$ cat src/rtl/tx_core_pkg.sv
// Shared types for the byte-serial UART/ISO7816-3 transmit core.
// The GUARD state is only entered when ISO7816_TX_RETRY_EN is defined.
package tx_core_pkg;

    typedef enum logic [2:0] {
        IDLE,
        START,
        DATA,
        PARITY,
        STOP1,
        STOP2,
        GUARD
    } txState_t;

    localparam int BIT_INDEX_WIDTH = 3;
    localparam logic [BIT_INDEX_WIDTH-1:0] LAST_DATA_INDEX = 3'd7;

endpackage

$ cat src/rtl/tx_bit_clock_counter.sv
// Clock divider plus bit-clock counter; both are held at zero while disabled.
// bitEnd marks the last tick of a bit, midBit the tick at clocksPerBit>>1.
module tx_bit_clock_counter #(
    parameter int DIVIDER_WIDTH       = 1,
    parameter int CLOCK_PER_BIT_WIDTH = 13
) (
    input  logic                           clk,
    input  logic                           reset,
    input  logic                           enable,
    input  logic [DIVIDER_WIDTH-1:0]       clkPerCycle,
    input  logic [CLOCK_PER_BIT_WIDTH-1:0] clocksPerBit,
    output logic                           tick,
    output logic                           bitEnd,
    output logic                           midBit
);

    logic [DIVIDER_WIDTH-1:0]       r_divCount;
    logic [CLOCK_PER_BIT_WIDTH-1:0] r_bitCount;

    assign tick   = enable && (r_divCount == clkPerCycle);
    assign bitEnd = tick && (r_bitCount == clocksPerBit);
    assign midBit = tick && (r_bitCount == (clocksPerBit >> 1));

    always_ff @(posedge clk) begin
        if (reset || !enable) begin
            r_divCount <= '0;
            r_bitCount <= '0;
        end else begin
            r_divCount <= tick ? '0 : r_divCount + DIVIDER_WIDTH'(1);
            if (tick) begin
                r_bitCount <= bitEnd ? '0 : r_bitCount + CLOCK_PER_BIT_WIDTH'(1);
            end
        end
    end

endmodule

$ cat src/rtl/tx_core_self_contained.sv
// Byte-serial UART/ISO7816-3 transmitter: holding register, frame FSM, own bit clock.
// Define ISO7816_TX_RETRY_EN to enable error-signal detection and byte retransmission.
module tx_core_self_contained
    import tx_core_pkg::*;
#(
    parameter int   DIVIDER_WIDTH       = 1,
    parameter int   CLOCK_PER_BIT_WIDTH = 13,
    parameter logic START_BIT           = 1'b0,
    parameter logic STOP_BIT1           = 1'b1,
    parameter logic STOP_BIT2           = 1'b1,
    parameter int   MAX_RETRIES         = 4
) (
    input  logic                           clk,
    input  logic                           reset,
    input  logic [7:0]                     dataIn,
    input  logic                           loadDataIn,
    input  logic [DIVIDER_WIDTH-1:0]       clkPerCycle,
    input  logic [CLOCK_PER_BIT_WIDTH-1:0] clocksPerBit,
    input  logic                           stopBit2,
    input  logic                           oddParity,
    input  logic                           msbFirst,
    input  logic                           serialIn,
    output logic                           serialOut,
    output logic                           full,
    output logic                           run,
    output logic                           endOfTx,
    output logic                           errorFlag
);

    txState_t                   r_state;
    logic [7:0]                 r_holdReg;
    logic [7:0]                 r_txByte;
    logic [BIT_INDEX_WIDTH-1:0] r_bitIndex;
    logic                       r_full;
    logic                       r_run;
    logic                       r_serialOut;
    logic                       r_stopBit2;
    logic                       r_oddParity;
    logic                       r_msbFirst;

    logic w_unusedTick;
    logic w_bitEnd;
    logic w_midBit;
    logic w_lastStop;
    logic w_errPending;
    logic w_frameDone;
    logic w_startNew;
    logic w_lineLevel;

    tx_bit_clock_counter #(
        .DIVIDER_WIDTH      (DIVIDER_WIDTH),
        .CLOCK_PER_BIT_WIDTH(CLOCK_PER_BIT_WIDTH)
    ) u_bitClock (
        .clk         (clk),
        .reset       (reset),
        .enable      (r_run),
        .clkPerCycle (clkPerCycle),
        .clocksPerBit(clocksPerBit),
        .tick        (w_unusedTick),
        .bitEnd      (w_bitEnd),
        .midBit      (w_midBit)
    );

`ifdef ISO7816_TX_RETRY_EN
    localparam int RETRY_WIDTH = $clog2(MAX_RETRIES + 1);

    logic                   r_errSeen;
    logic                   r_errorFlag;
    logic [RETRY_WIDTH-1:0] r_retryCount;
    logic                   w_errSample;

    // A receiver signals a parity error by pulling the line low mid-way through STOP1.
    assign w_errSample  = (r_state == STOP1) && w_midBit && !serialIn;
    assign w_errPending = r_errSeen || w_errSample;
    assign errorFlag    = r_errorFlag;
`else
    logic w_unusedRetry;

    assign w_unusedRetry = serialIn ^ w_midBit ^ (MAX_RETRIES == 0);
    assign w_errPending  = 1'b0;
    assign errorFlag     = 1'b0;
`endif

    assign w_lastStop  = (r_state == STOP2) || ((r_state == STOP1) && !r_stopBit2);
    assign w_frameDone = w_bitEnd && w_lastStop && !w_errPending;
    assign w_startNew  = r_full && ((r_state == IDLE) || w_frameDone);

    always_comb begin
        w_lineLevel = STOP_BIT1;
        case (r_state)
            START:   w_lineLevel = START_BIT;
            DATA:    w_lineLevel = r_msbFirst ? r_txByte[LAST_DATA_INDEX - r_bitIndex]
                                              : r_txByte[r_bitIndex];
            PARITY:  w_lineLevel = (^r_txByte) ^ r_oddParity;
            STOP2:   w_lineLevel = STOP_BIT2;
            default: w_lineLevel = STOP_BIT1;
        endcase
    end

    // Later assignments win: frame end and frame start override the per-state steps.
    always_ff @(posedge clk) begin
        if (reset) begin
            r_state     <= IDLE;
            r_holdReg   <= '0;
            r_txByte    <= '0;
            r_bitIndex  <= '0;
            r_full      <= 1'b0;
            r_run       <= 1'b0;
            r_serialOut <= STOP_BIT1;
            r_stopBit2  <= 1'b0;
            r_oddParity <= 1'b0;
            r_msbFirst  <= 1'b0;
`ifdef ISO7816_TX_RETRY_EN
            r_errSeen    <= 1'b0;
            r_errorFlag  <= 1'b0;
            r_retryCount <= '0;
`endif
        end else begin
            r_serialOut <= w_lineLevel;
            if (loadDataIn && !r_full) begin
                r_holdReg <= dataIn;
                r_full    <= 1'b1;
            end
            case (r_state)
                START: if (w_bitEnd) begin
                    r_state    <= DATA;
                    r_bitIndex <= '0;
                end
                DATA: if (w_bitEnd) begin
                    if (r_bitIndex == LAST_DATA_INDEX) r_state <= PARITY;
                    else r_bitIndex <= r_bitIndex + BIT_INDEX_WIDTH'(1);
                end
                PARITY: if (w_bitEnd) r_state <= STOP1;
                STOP1:  if (w_bitEnd && r_stopBit2) r_state <= STOP2;
                default: ;
            endcase
            if (w_frameDone && !r_full) begin
                r_state <= IDLE;
                r_run   <= 1'b0;
            end
`ifdef ISO7816_TX_RETRY_EN
            if (w_errSample) r_errSeen <= 1'b1;
            if (w_bitEnd && w_lastStop && w_errPending) r_state <= GUARD;
            if (w_frameDone) r_retryCount <= '0;
            if ((r_state == GUARD) && w_bitEnd) begin
                r_errSeen <= 1'b0;
                if (r_retryCount == RETRY_WIDTH'(MAX_RETRIES)) begin
                    r_errorFlag  <= 1'b1;
                    r_retryCount <= '0;
                    r_state      <= IDLE;
                    r_run        <= 1'b0;
                end else begin
                    r_retryCount <= r_retryCount + RETRY_WIDTH'(1);
                    r_state      <= START;
                end
            end
            if (w_startNew) r_errSeen <= 1'b0;
`endif
            if (w_startNew) begin
                r_state     <= START;
                r_run       <= 1'b1;
                r_full      <= 1'b0;
                r_txByte    <= r_holdReg;
                r_stopBit2  <= stopBit2;
                r_oddParity <= oddParity;
                r_msbFirst  <= msbFirst;
            end
        end
    end

    assign serialOut = r_serialOut;
    assign full      = r_full;
    assign run       = r_run;
    assign endOfTx   = w_frameDone;

endmodule

$ cat config.mk
export PLATFORM = asap7
export DESIGN_NAME = tx_core_self_contained
export DESIGN_NICKNAME = d
export VERILOG_FILES = /design/src/rtl/tx_core_pkg.sv /design/src/rtl/tx_bit_clock_counter.sv /design/src/rtl/tx_core_self_contained.sv
export SDC_FILE = /design/constraint.sdc
export NUM_CORES = 1
export LEC_CHECK = 0
export BUFFER_PORTS_ARGS = -buffer_cell BUFx4_ASAP7_75t_R
export CORE_MARGIN = 0.75
export CORE_UTILIZATION = 52
export CORNER = TC
export CTS_CLUSTER_SIZE = 28
export DETAILED_ROUTE_END_ITERATION = 8
export GPL_TIMING_DRIVEN = 0
export PLACE_DENSITY_LB_ADDON = 0.1
export RECOVER_POWER = 50
export SYNTH_ARGS = -nofsm -noshare
export SYNTH_HDL_FRONTEND = slang
export SYNTH_SLANG_ARGS = --single-unit
$ cat constraint.sdc
# times in ps, capacitances in fF
create_clock -name clk -period 320 [get_ports clk]
set_clock_uncertainty 5 [all_clocks]
set_input_delay 16 -clock clk [delete_from_list [all_inputs] [get_ports clk]]
set_output_delay 16 -clock clk [all_outputs]
set_load 2 [all_outputs]
==> qor.csv, run 1 <==
metric;value;unit
Pleak;0.04119;uW
IO Port Bufs;31;
clock slew at reported path FFs;42;ps
Clock Tree Root;BUFx2;
Die H;9.516;um
CP startpoint;u_bitClock.r_bitCount[11];
Reg2Reg Launch Point;u_bitClock.r_bitCount[11];
Clock Latency Late Sink;56;ps
GRT Util Overall;7.668;%
Die Wd;9.516;um
worst-margin pin slew;82.99;ps
largest net degree at the start of global routing;15;
Final Util;67.40;%
H-tree depth;2;
Setup violations, final;14;
Seq cells post-synth;42;
Cells after Synth;252;
post-DR wirelength/cell;1.429;um
RSZ-0062 raised after global routing;true;
first drt pass iteration count;2;
GP Congestion;0.5471;
highest clock rate;2.985;GHz
Syn Nets;281;
final worst slack;-15.06;ps
vias in the first global route;2176;
commonest non-fill, non-tap cell in the layout;DFFHQNx1;
Initial Util;53.40;%
Max-slew headroom;74.07;%
Cell Area, Synth;33.42;um^2
final slew viol count;0;
reg-to-reg slack, setup;-15;ps
Max VDD drop;0.002924;V
WL M2;236;um
total design power;343.5;uW
failing checks;setup timing;
first-pass GRT wire length;887;um
DR vias/cell;6.261;
multi-input logic area;19.04;um^2
M4 WL;37;um
TritonCTS clock tree;done;
Clock Sinks;42;
Final min period;335.1;ps
synth warn;1;
die area;90.55;um^2
Seq/Total Area, Yosys;36.65;%
final WL;543;um
final hold viol count;0;
Ant. Diodes;0;
most frequent cells in the layout;42 x DFFHQNx1, 32 x BUFx2, 31 x BUFx4;
Max Cap Viol;0;
area leader, netlist;DFFHQNx1;
Crit. End Element;flop;
row count;29;
Top Metal Used;M5;
Avg Cell Area, Syn;0.1326;um^2
fill count;350;
FF+latch area;12.25;um^2
Syn-to-layout area delta;26.22;%
Worst Setup EP;r_txByte[5];
Req. time, crit path;355;ps
drt initial violations;46;
synth top area cells;DFFHQNx1 37%, NAND2x1 7.6%, OA211x2 6.3%;
Num CTS Buffers;5;
FF-to-FF path depth;7;
worst hold path type;in -> reg;
critical path type;reg -> reg;
Remaining DRCs;0;
placeable core area;62.58;um^2
Worst Path Arrival;371;ps
power per cell area;8143;nW/um^2
vias post-DR;2379;
post-synth cell types;28;
Longest Clk Path Bufs;2;
top-area cell type share of the netlist area;36.65;%
startpoint types;flop;
Final period util;104.7;%
grt ovf;0;
Routed Antenna Nets;0;
hpwl dp;406.5;um
FF-to-FF End;r_txByte[5];
share of cells above drive strength 1;42.55;%
fin nets;350;
crit-path max FO;5;
outcome;complete, but fails checks;
Boundary Pins;34;
routed wl M3;252;um
per-stage QoR:
stage	hold WS (ps)	setup WS (ps)	setup TNS [ps]	instances	instance area, um^2
3_5_place_dp	40.50	-16.80	-188.8	341	38.27
5_1_grt	0.7340	-26.47	-343.0	380	42.18
2_1_floorplan	13.57	0.1141	0	252	33.42
3_3_place_gp	40.03	-14.18	-159.0	341	38.27
4_1_cts	1.755	-20.21	-254.9	372	41.41
6_report	2.455	-15.06	-173.5	380	42.18
state kept, by name, indices dropped and copies added, names as in the netlist:
register / flops
serialOut: 1
r_state: 3
r_txByte: 8
r_holdReg: 8
r_oddParity: 1
u_bitClock.r_divCount: 1
run: 1
u_bitClock.r_bitCount: 13
r_msbFirst: 1
r_stopBit2: 1
r_bitIndex: 3
full: 1
power by group:
| group | internal, uW | switching [uW] |
|---|---|---|
| Clock | 79.1 | 55.5 |
| Sequential | 160 | 4.41 |
| Combinational | 26.8 | 18.2 |
| Total | 265 | 78.1 |
timing repair:
action | CTS | global route
pin swaps | 4 | 6
setup endpoints to repair | 16 | 20
setup buffers | 4 | 8
gates cloned | 1 | 0
hold buffers | 18 | 0
endpoints found under the hold margin | 15 | 0
resized for setup | 4 | 2
layout make-up:
class | instances | share of cell area, %
buffer | 13 | 2.662
clock buffer | 7 | 2.938
clock inverter | 1 | 0.1728
inverter | 24 | 2.489
multi-input combinational | 172 | 45.14
sequential | 42 | 29.04
tap | 58 | 4.010
tie | 1 | 0.1037
timing repair buffer | 62 | 13.45
metal layers:
| layer | global-route usage (%) | vias to the layer above |
|---|---|---|
| M6 | 0 | 0 |
| M3 | 14.03 | 114 |
| M1 | - | 985 |
| M7 | 0 | - |
| M2 | 19.09 | 1255 |
| M5 | 2.356 | 0 |
| M4 | 2.116 | 25 |
cell usage after synthesis, drive strengths merged:
master,n
AND3,18
AND4,2
AND2,3
XNOR2,20
DFFHQN,42
OR5,2
OAI22,11
XOR2,6
NAND2,30
AOI21,2
OAI21,4
OR2,5
NOR2,9
AOI211,1
OR3,17
AO21,7
BUF,13
NOR3,2
OA211,18
INV,24
OA21,6
TIELO,1
OR4,9
worst max-delay path, cell delays in order (launching register included):
cell      delay, ps
DFFHQNx1         68
XNOR2x2          39
OR4x1            38
OR5x1            56
OA21x2           30
OR3x2            42
BUFx6f           26
OAI22x1          14
worst min path at each step:
stage	start	end	slack (ps)	cells past startpoint
global route	dataIn[2]	r_holdReg[2]	0.7	3
finish	reset	u_bitClock.r_bitCount[0]	2	4
detailed placement	clkPerCycle	u_bitClock.r_divCount	40	2
global placement	clkPerCycle	u_bitClock.r_divCount	40	2
CTS	reset	u_bitClock.r_bitCount[0]	2	4
floorplan	clkPerCycle	u_bitClock.r_divCount	14	1
cells by family after synthesis:
family | synth area share, %
AOI/OAI and AO/OA | 17.36
DFF | 36.65
other | 0.1309
and+or+nand+nor | 26.70
buffers and inverters | 6.326
xor gates and xnor gates | 12.83
Note: power is estimated with default switching activity, not from simulation.
==> inputs of run 2 (changes only) <==
CORE_ASPECT_RATIO = 0.75   (was unset)
CORE_UTILIZATION = 60   (was 52)
GPL_ROUTABILITY_DRIVEN = 0   (was unset)
clock period = 420 ps   (was 320 ps; I/O delays follow)
==> run 2 against run 1 <==
Net effect:
- the flow now finishes without violations
- sequential cell count is the same
- total power fell by 35%
- die area shrank 11%
- final area is 5.3% lower
- global-route usage rose by 1.7 points
- critical path depth unchanged
- sequential share of layout area increased by 1.6 points
- utilization increased by 7.5 points
- non-clock buffer count decreased by 13
- hold slack better by 7.3 ps
- largest cell class unchanged
- highest routed layer unchanged
==> qor.csv, run 2 (synthesized netlist as in run 1, its figures left out) <==
metric;value;unit
final hold viol count;0;
postcts setup bufs;0;
GRT Util Overall;9.335;%
Post-Layout Cell Count;355;
power per cell area;5625;nW/um^2
crit-path max FO;10;
Req. time, crit path;458;ps
Num CTS Buffers;5;
cts repair resizes;0;
dpl ws;75.04;ps
Syn-to-layout area delta;19.59;%
Routed Antenna Nets;0;
Final min period;357.4;ps
TritonCTS clock tree;done;
final worst slack;62.59;ps
# hold bufs at CTS;18;
DR vias/cell;6.685;
Boundary Pins;34;
Total Neg Setup Slack;0;ps
Final period util;85.10;%
multi-input logic area;19.01;um^2
Die H;7.963;um
largest registers;u_bitClock.r_bitCount x13, r_holdReg x8, r_txByte x8;
most frequent cells in the layout;42 x DFFHQNx1, 34 x BUFx2, 31 x BUFx4;
H-tree depth;2;
highest clock rate;2.798;GHz
GRT M4 Usage;3.133;%
share of cells above drive strength 1;39.48;%
critical path type;reg -> reg;
global routing's busiest layer;M2;
Largest register FFs;13;
largest net degree at the start of global routing;14;
Biggest register;u_bitClock.r_bitCount;
Clock Tree Root;BUFx2;
reg-to-reg slack, setup;63;ps
DP Cell Count;329;
row count;23;
Ant. Diodes;0;
total design power;224.8;uW
commonest non-fill, non-tap cell in the layout;DFFHQNx1;
drt initial violations;55;
Worst Path Arrival;395;ps
worst-margin pin slew;83.98;ps
die area;80.56;um^2
fill count;271;
FF+latch area;12.25;um^2
vias post-DR;2373;
hpwl dp;424.3;um
Initial Util;62.67;%
RSZ-0062 raised after global routing;false;
Pleak;0.03692;uW
M3 Resource Use GR;16.80;%
vias in the first global route;2167;
startpoint types;flop;
Clock Latency Late Sink;55;ps
final slew viol count;0;
Remaining DRCs;0;
M2 usage;22.99;%
Die Wd;10.12;um
fin nets;337;
post-DR wirelength/cell;1.600;um
Max VDD drop;0.002645;V
Final Util;74.95;%
IO Port Bufs;31;
Max-slew headroom;73.76;%
Longest Clk Path Bufs;2;
first drt pass iteration count;3;
first-pass GRT wire length;942;um
placeable core area;53.32;um^2
Setup violations, final;0;
grt ovf;0;
Clock Sinks;42;
outcome;finished clean;
Max Cap Viol;0;
clock slew at reported path FFs;40;ps
worst hold path type;in -> reg;
Crit. End Element;flop;
final WL;568;um
-- run 2: cell type report --
| type | instances | share of cell area (%) |
|---|---|---|
| Tap cell | 46 | 3.356 |
| Multi-Input combinational cell | 172 | 47.57 |
| Sequential cell | 42 | 30.65 |
| Buffer | 13 | 2.627 |
| Timing Repair Buffer | 49 | 11.20 |
| Inverter | 24 | 2.627 |
| Clock buffer | 7 | 1.605 |
| Clock inverter | 1 | 0.2554 |
| Tie cell | 1 | 0.1094 |
-- run 2: metrics by stage --
stage / cell area, um^2 / hold slack [ps]
after floorplan: 33.42 / 18.57
after global placement: 37.92 / 45.14
after detailed placement: 37.92 / 45.65
after CTS: 39.98 / 8.589
after global routing: 39.96 / 6.048
final: 39.96 / 9.767
-- run 2: worst paths after layout --
| kind | from | end | cells past startpoint |
|---|---|---|---|
| worst max-delay path | u_bitClock.r_bitCount[9] | r_bitIndex[2] | 7 |
| worst min-delay path | dataIn[0] | r_holdReg[0] | 3 |
| worst max register to register | u_bitClock.r_bitCount[9] | r_bitIndex[2] | 7 |
| worst min register to register | r_holdReg[3] | r_txByte[3] | 1 |
-- run 2: per-layer routing --
| metal | wire length, um | vias up |
|---|---|---|
| M1 | - | 960 |
| M2 | 246 | 1238 |
| M3 | 248 | 152 |
| M4 | 58 | 23 |
| M5 | 14 | 0 |
| M6 | 0 | 0 |
| M7 | 0 | - |
-- run 2: worst max-delay path, stage by stage, from the launching register on --
cell and delay (ps):
DFFHQNx1 77, XNOR2x1 30, OR4x1 46, OR5x1 60, BUFx2 40, OR4x1 43, NAND2x1 12, OA211x2 29
-- run 2: where the power goes --
| part | internal [uW] | leakage [uW] | switching [uW] |
|---|---|---|---|
| clock network | 26.0 | 0.000844 | 39.7 |
| logic | 20.1 | 0.0268 | 14.1 |
| registers | 122 | 0.00926 | 3.41 |
| total | 168 | 0.0369 | 57.1 |
==> inputs of run 3 (changes only) <==
CORE_MARGIN = 1   (was 0.75)
==> run 3 against run 2 <==
Net effect:
- total power shrank 0.18%
- count of clock-buffer cells in the layout did not move
- largest cell class unchanged
- sequential share of layout area stayed put
- final cell count unchanged
- clock power decreased by 0.8%
- die area up 12%
==> qor.csv, run 3 (synthesized netlist as in run 1, its figures left out) <==
metric;value;unit
Clock Latency Late Sink;55;ps
RSZ-0062 raised after global routing;false;
dpl ws;75.09;ps
first drt pass iteration count;4;
TritonCTS clock tree;done;
postcts setup bufs;0;
clock power share;29.0;%
Total Neg Setup Slack;0;ps
Final Util;74.95;%
startpoint types;flop;
vias in the first global route;2184;
Final Cell Area;39.96;um^2
final slew viol count;0;
crit path cell chain;XNOR2x1, OR4x1, OR5x1, OA21x2, OR3x2, BUFx6f, OAI22x1;
outcome;finished clean;
Post-Layout Cell Count;355;
hpwl dp;431.8;um
Max-slew headroom;73.94;%
Final min period;354.4;ps
post-DR wirelength/cell;1.611;um
largest registers;u_bitClock.r_bitCount x13, r_holdReg x8, r_txByte x8;
final hold viol count;0;
Die Wd;10.62;um
Crit. End Element;flop;
final WL;572;um
Buf+Inv Stages, Crit Path;1;
first-pass GRT wire length;945;um
Die H;8.463;um
slowest CP cell;DFFHQNx1;
Max Cap Viol;0;
power per cell area;5615;nW/um^2
Remaining DRCs;0;
Biggest register;u_bitClock.r_bitCount;
final worst slack;65.59;ps
die area;89.85;um^2
vias post-DR;2381;
placeable core area;53.32;um^2
Setup violations, final;0;
Max VDD drop;0.003235;V
CP peak stage delay;77;ps
H-tree depth;2;
Worst Path Arrival;388;ps
Clock Tree Root;BUFx2;
fin nets;337;
Num CTS Buffers;5;
worst hold path type;in -> reg;
fill count;274;
critical path type;reg -> reg;
Initial Util;62.67;%
Pleak;0.03692;uW
Int Pwr;167.6;uW
CP top delay family;simple AND/OR/NAND/NOR gates;
GRT Util Overall;8.256;%
Comb power frac;15.3;%
Longest Clk Path Bufs;2;
Largest register FFs;13;
grt ovf;0;
crit-path max FO;10;
Syn-to-layout area delta;19.59;%
switching part of the total;25.28;%
share of cells above drive strength 1;39.48;%
IO Port Bufs;31;
Req. time, crit path;453;ps
largest net degree at the start of global routing;14;
highest clock rate;2.822;GHz
drt initial violations;49;
Psw;56.72;uW
most frequent cells in the layout;42 x DFFHQNx1, 34 x BUFx2, 31 x BUFx4;
commonest non-fill, non-tap cell in the layout;DFFHQNx1;
Final period util;84.38;%
Ant. Diodes;0;
cts repair resizes;0;
Placed Area;37.92;um^2
Sequential Power Share;55.7;%
DR vias/cell;6.707;
clock slew at reported path FFs;41;ps
Clock Sinks;42;
DP Cell Count;329;
worst-margin pin slew;83.38;ps
Boundary Pins;34;
row count;23;
Routed Antenna Nets;0;
run 3: cell counts in the layout (fill, tap and decap cells not counted):
No cell type changed its count.
run 3: final timing paths:
path	endpoint	from	slack, ps	cells after the start
worst max-delay path	r_msbFirst	u_bitClock.r_bitCount[9]	66	7
worst min register to register	r_txByte[3]	r_holdReg[3]	45	1
worst max register to register	r_msbFirst	u_bitClock.r_bitCount[9]	66	7
worst min-delay path	r_holdReg[0]	dataIn[0]	10	3
run 3: worst register-to-register path, stage delays in order, from the launching register on:
cell and delay [ps]:
DFFHQNx1 77, XNOR2x1 32, OR4x1 46, OR5x1 58, OA21x2 32, OR3x2 42
BUFx6f 28, OAI22x1 20
run 3: repair_timing:
item,4_1_cts,5_1_grt
hold buffers,18,0
endpoints found under the setup margin,0,0
endpoints found under the hold margin,14,0
run 3: per-stage QoR:
step                power (uW)  hold slack (ps)
global route             229.7            6.380
CTS                      225.3            9.243
floorplan                151.2            18.57
global placement         161.5            45.14
finish                   224.4            9.701
detailed placement       161.8            45.66
run 3: area by class of cell:
class                   instances  area, um^2  share of cell area (%)
multi-input cells             172       19.01                   47.57
flip-flops and latches         42       12.25                   30.65
repair buffers                 49       4.476                   11.20
well taps                      46       1.341                   3.356
plain buffers                  13       1.050                   2.627
inverters                      24       1.050                   2.627
clock buffers                   7      0.6415                   1.605
clock inverters                 1      0.1021                  0.2554
tie cells                       1     0.04374                  0.1094
run 3: power groups by stage:
stage          clock, uW  sequential, uW  combinational [uW]
2_1_floorplan          0             130                21.2
5_1_grt             68.7             125                35.8
3_5_place_dp           0             130                31.4
3_3_place_gp           0             130                31.1
6_report            65.1             125                34.3
4_1_cts             66.2             125                34.1
run 3: metal layers:
layer / vias up / part of all wire (%) / wire [um] / track usage (%)
M4: 20 / 12 / 66 / 3.607
M3: 137 / 43 / 247 / 14.72
M6: 0 / 0.17 / 1 / 0
M1: 959 / - / - / -
M5: 2 / 3.0 / 17 / 2.169
M7: - / 0 / 0 / 0
M2: 1263 / 42 / 239 / 19.97
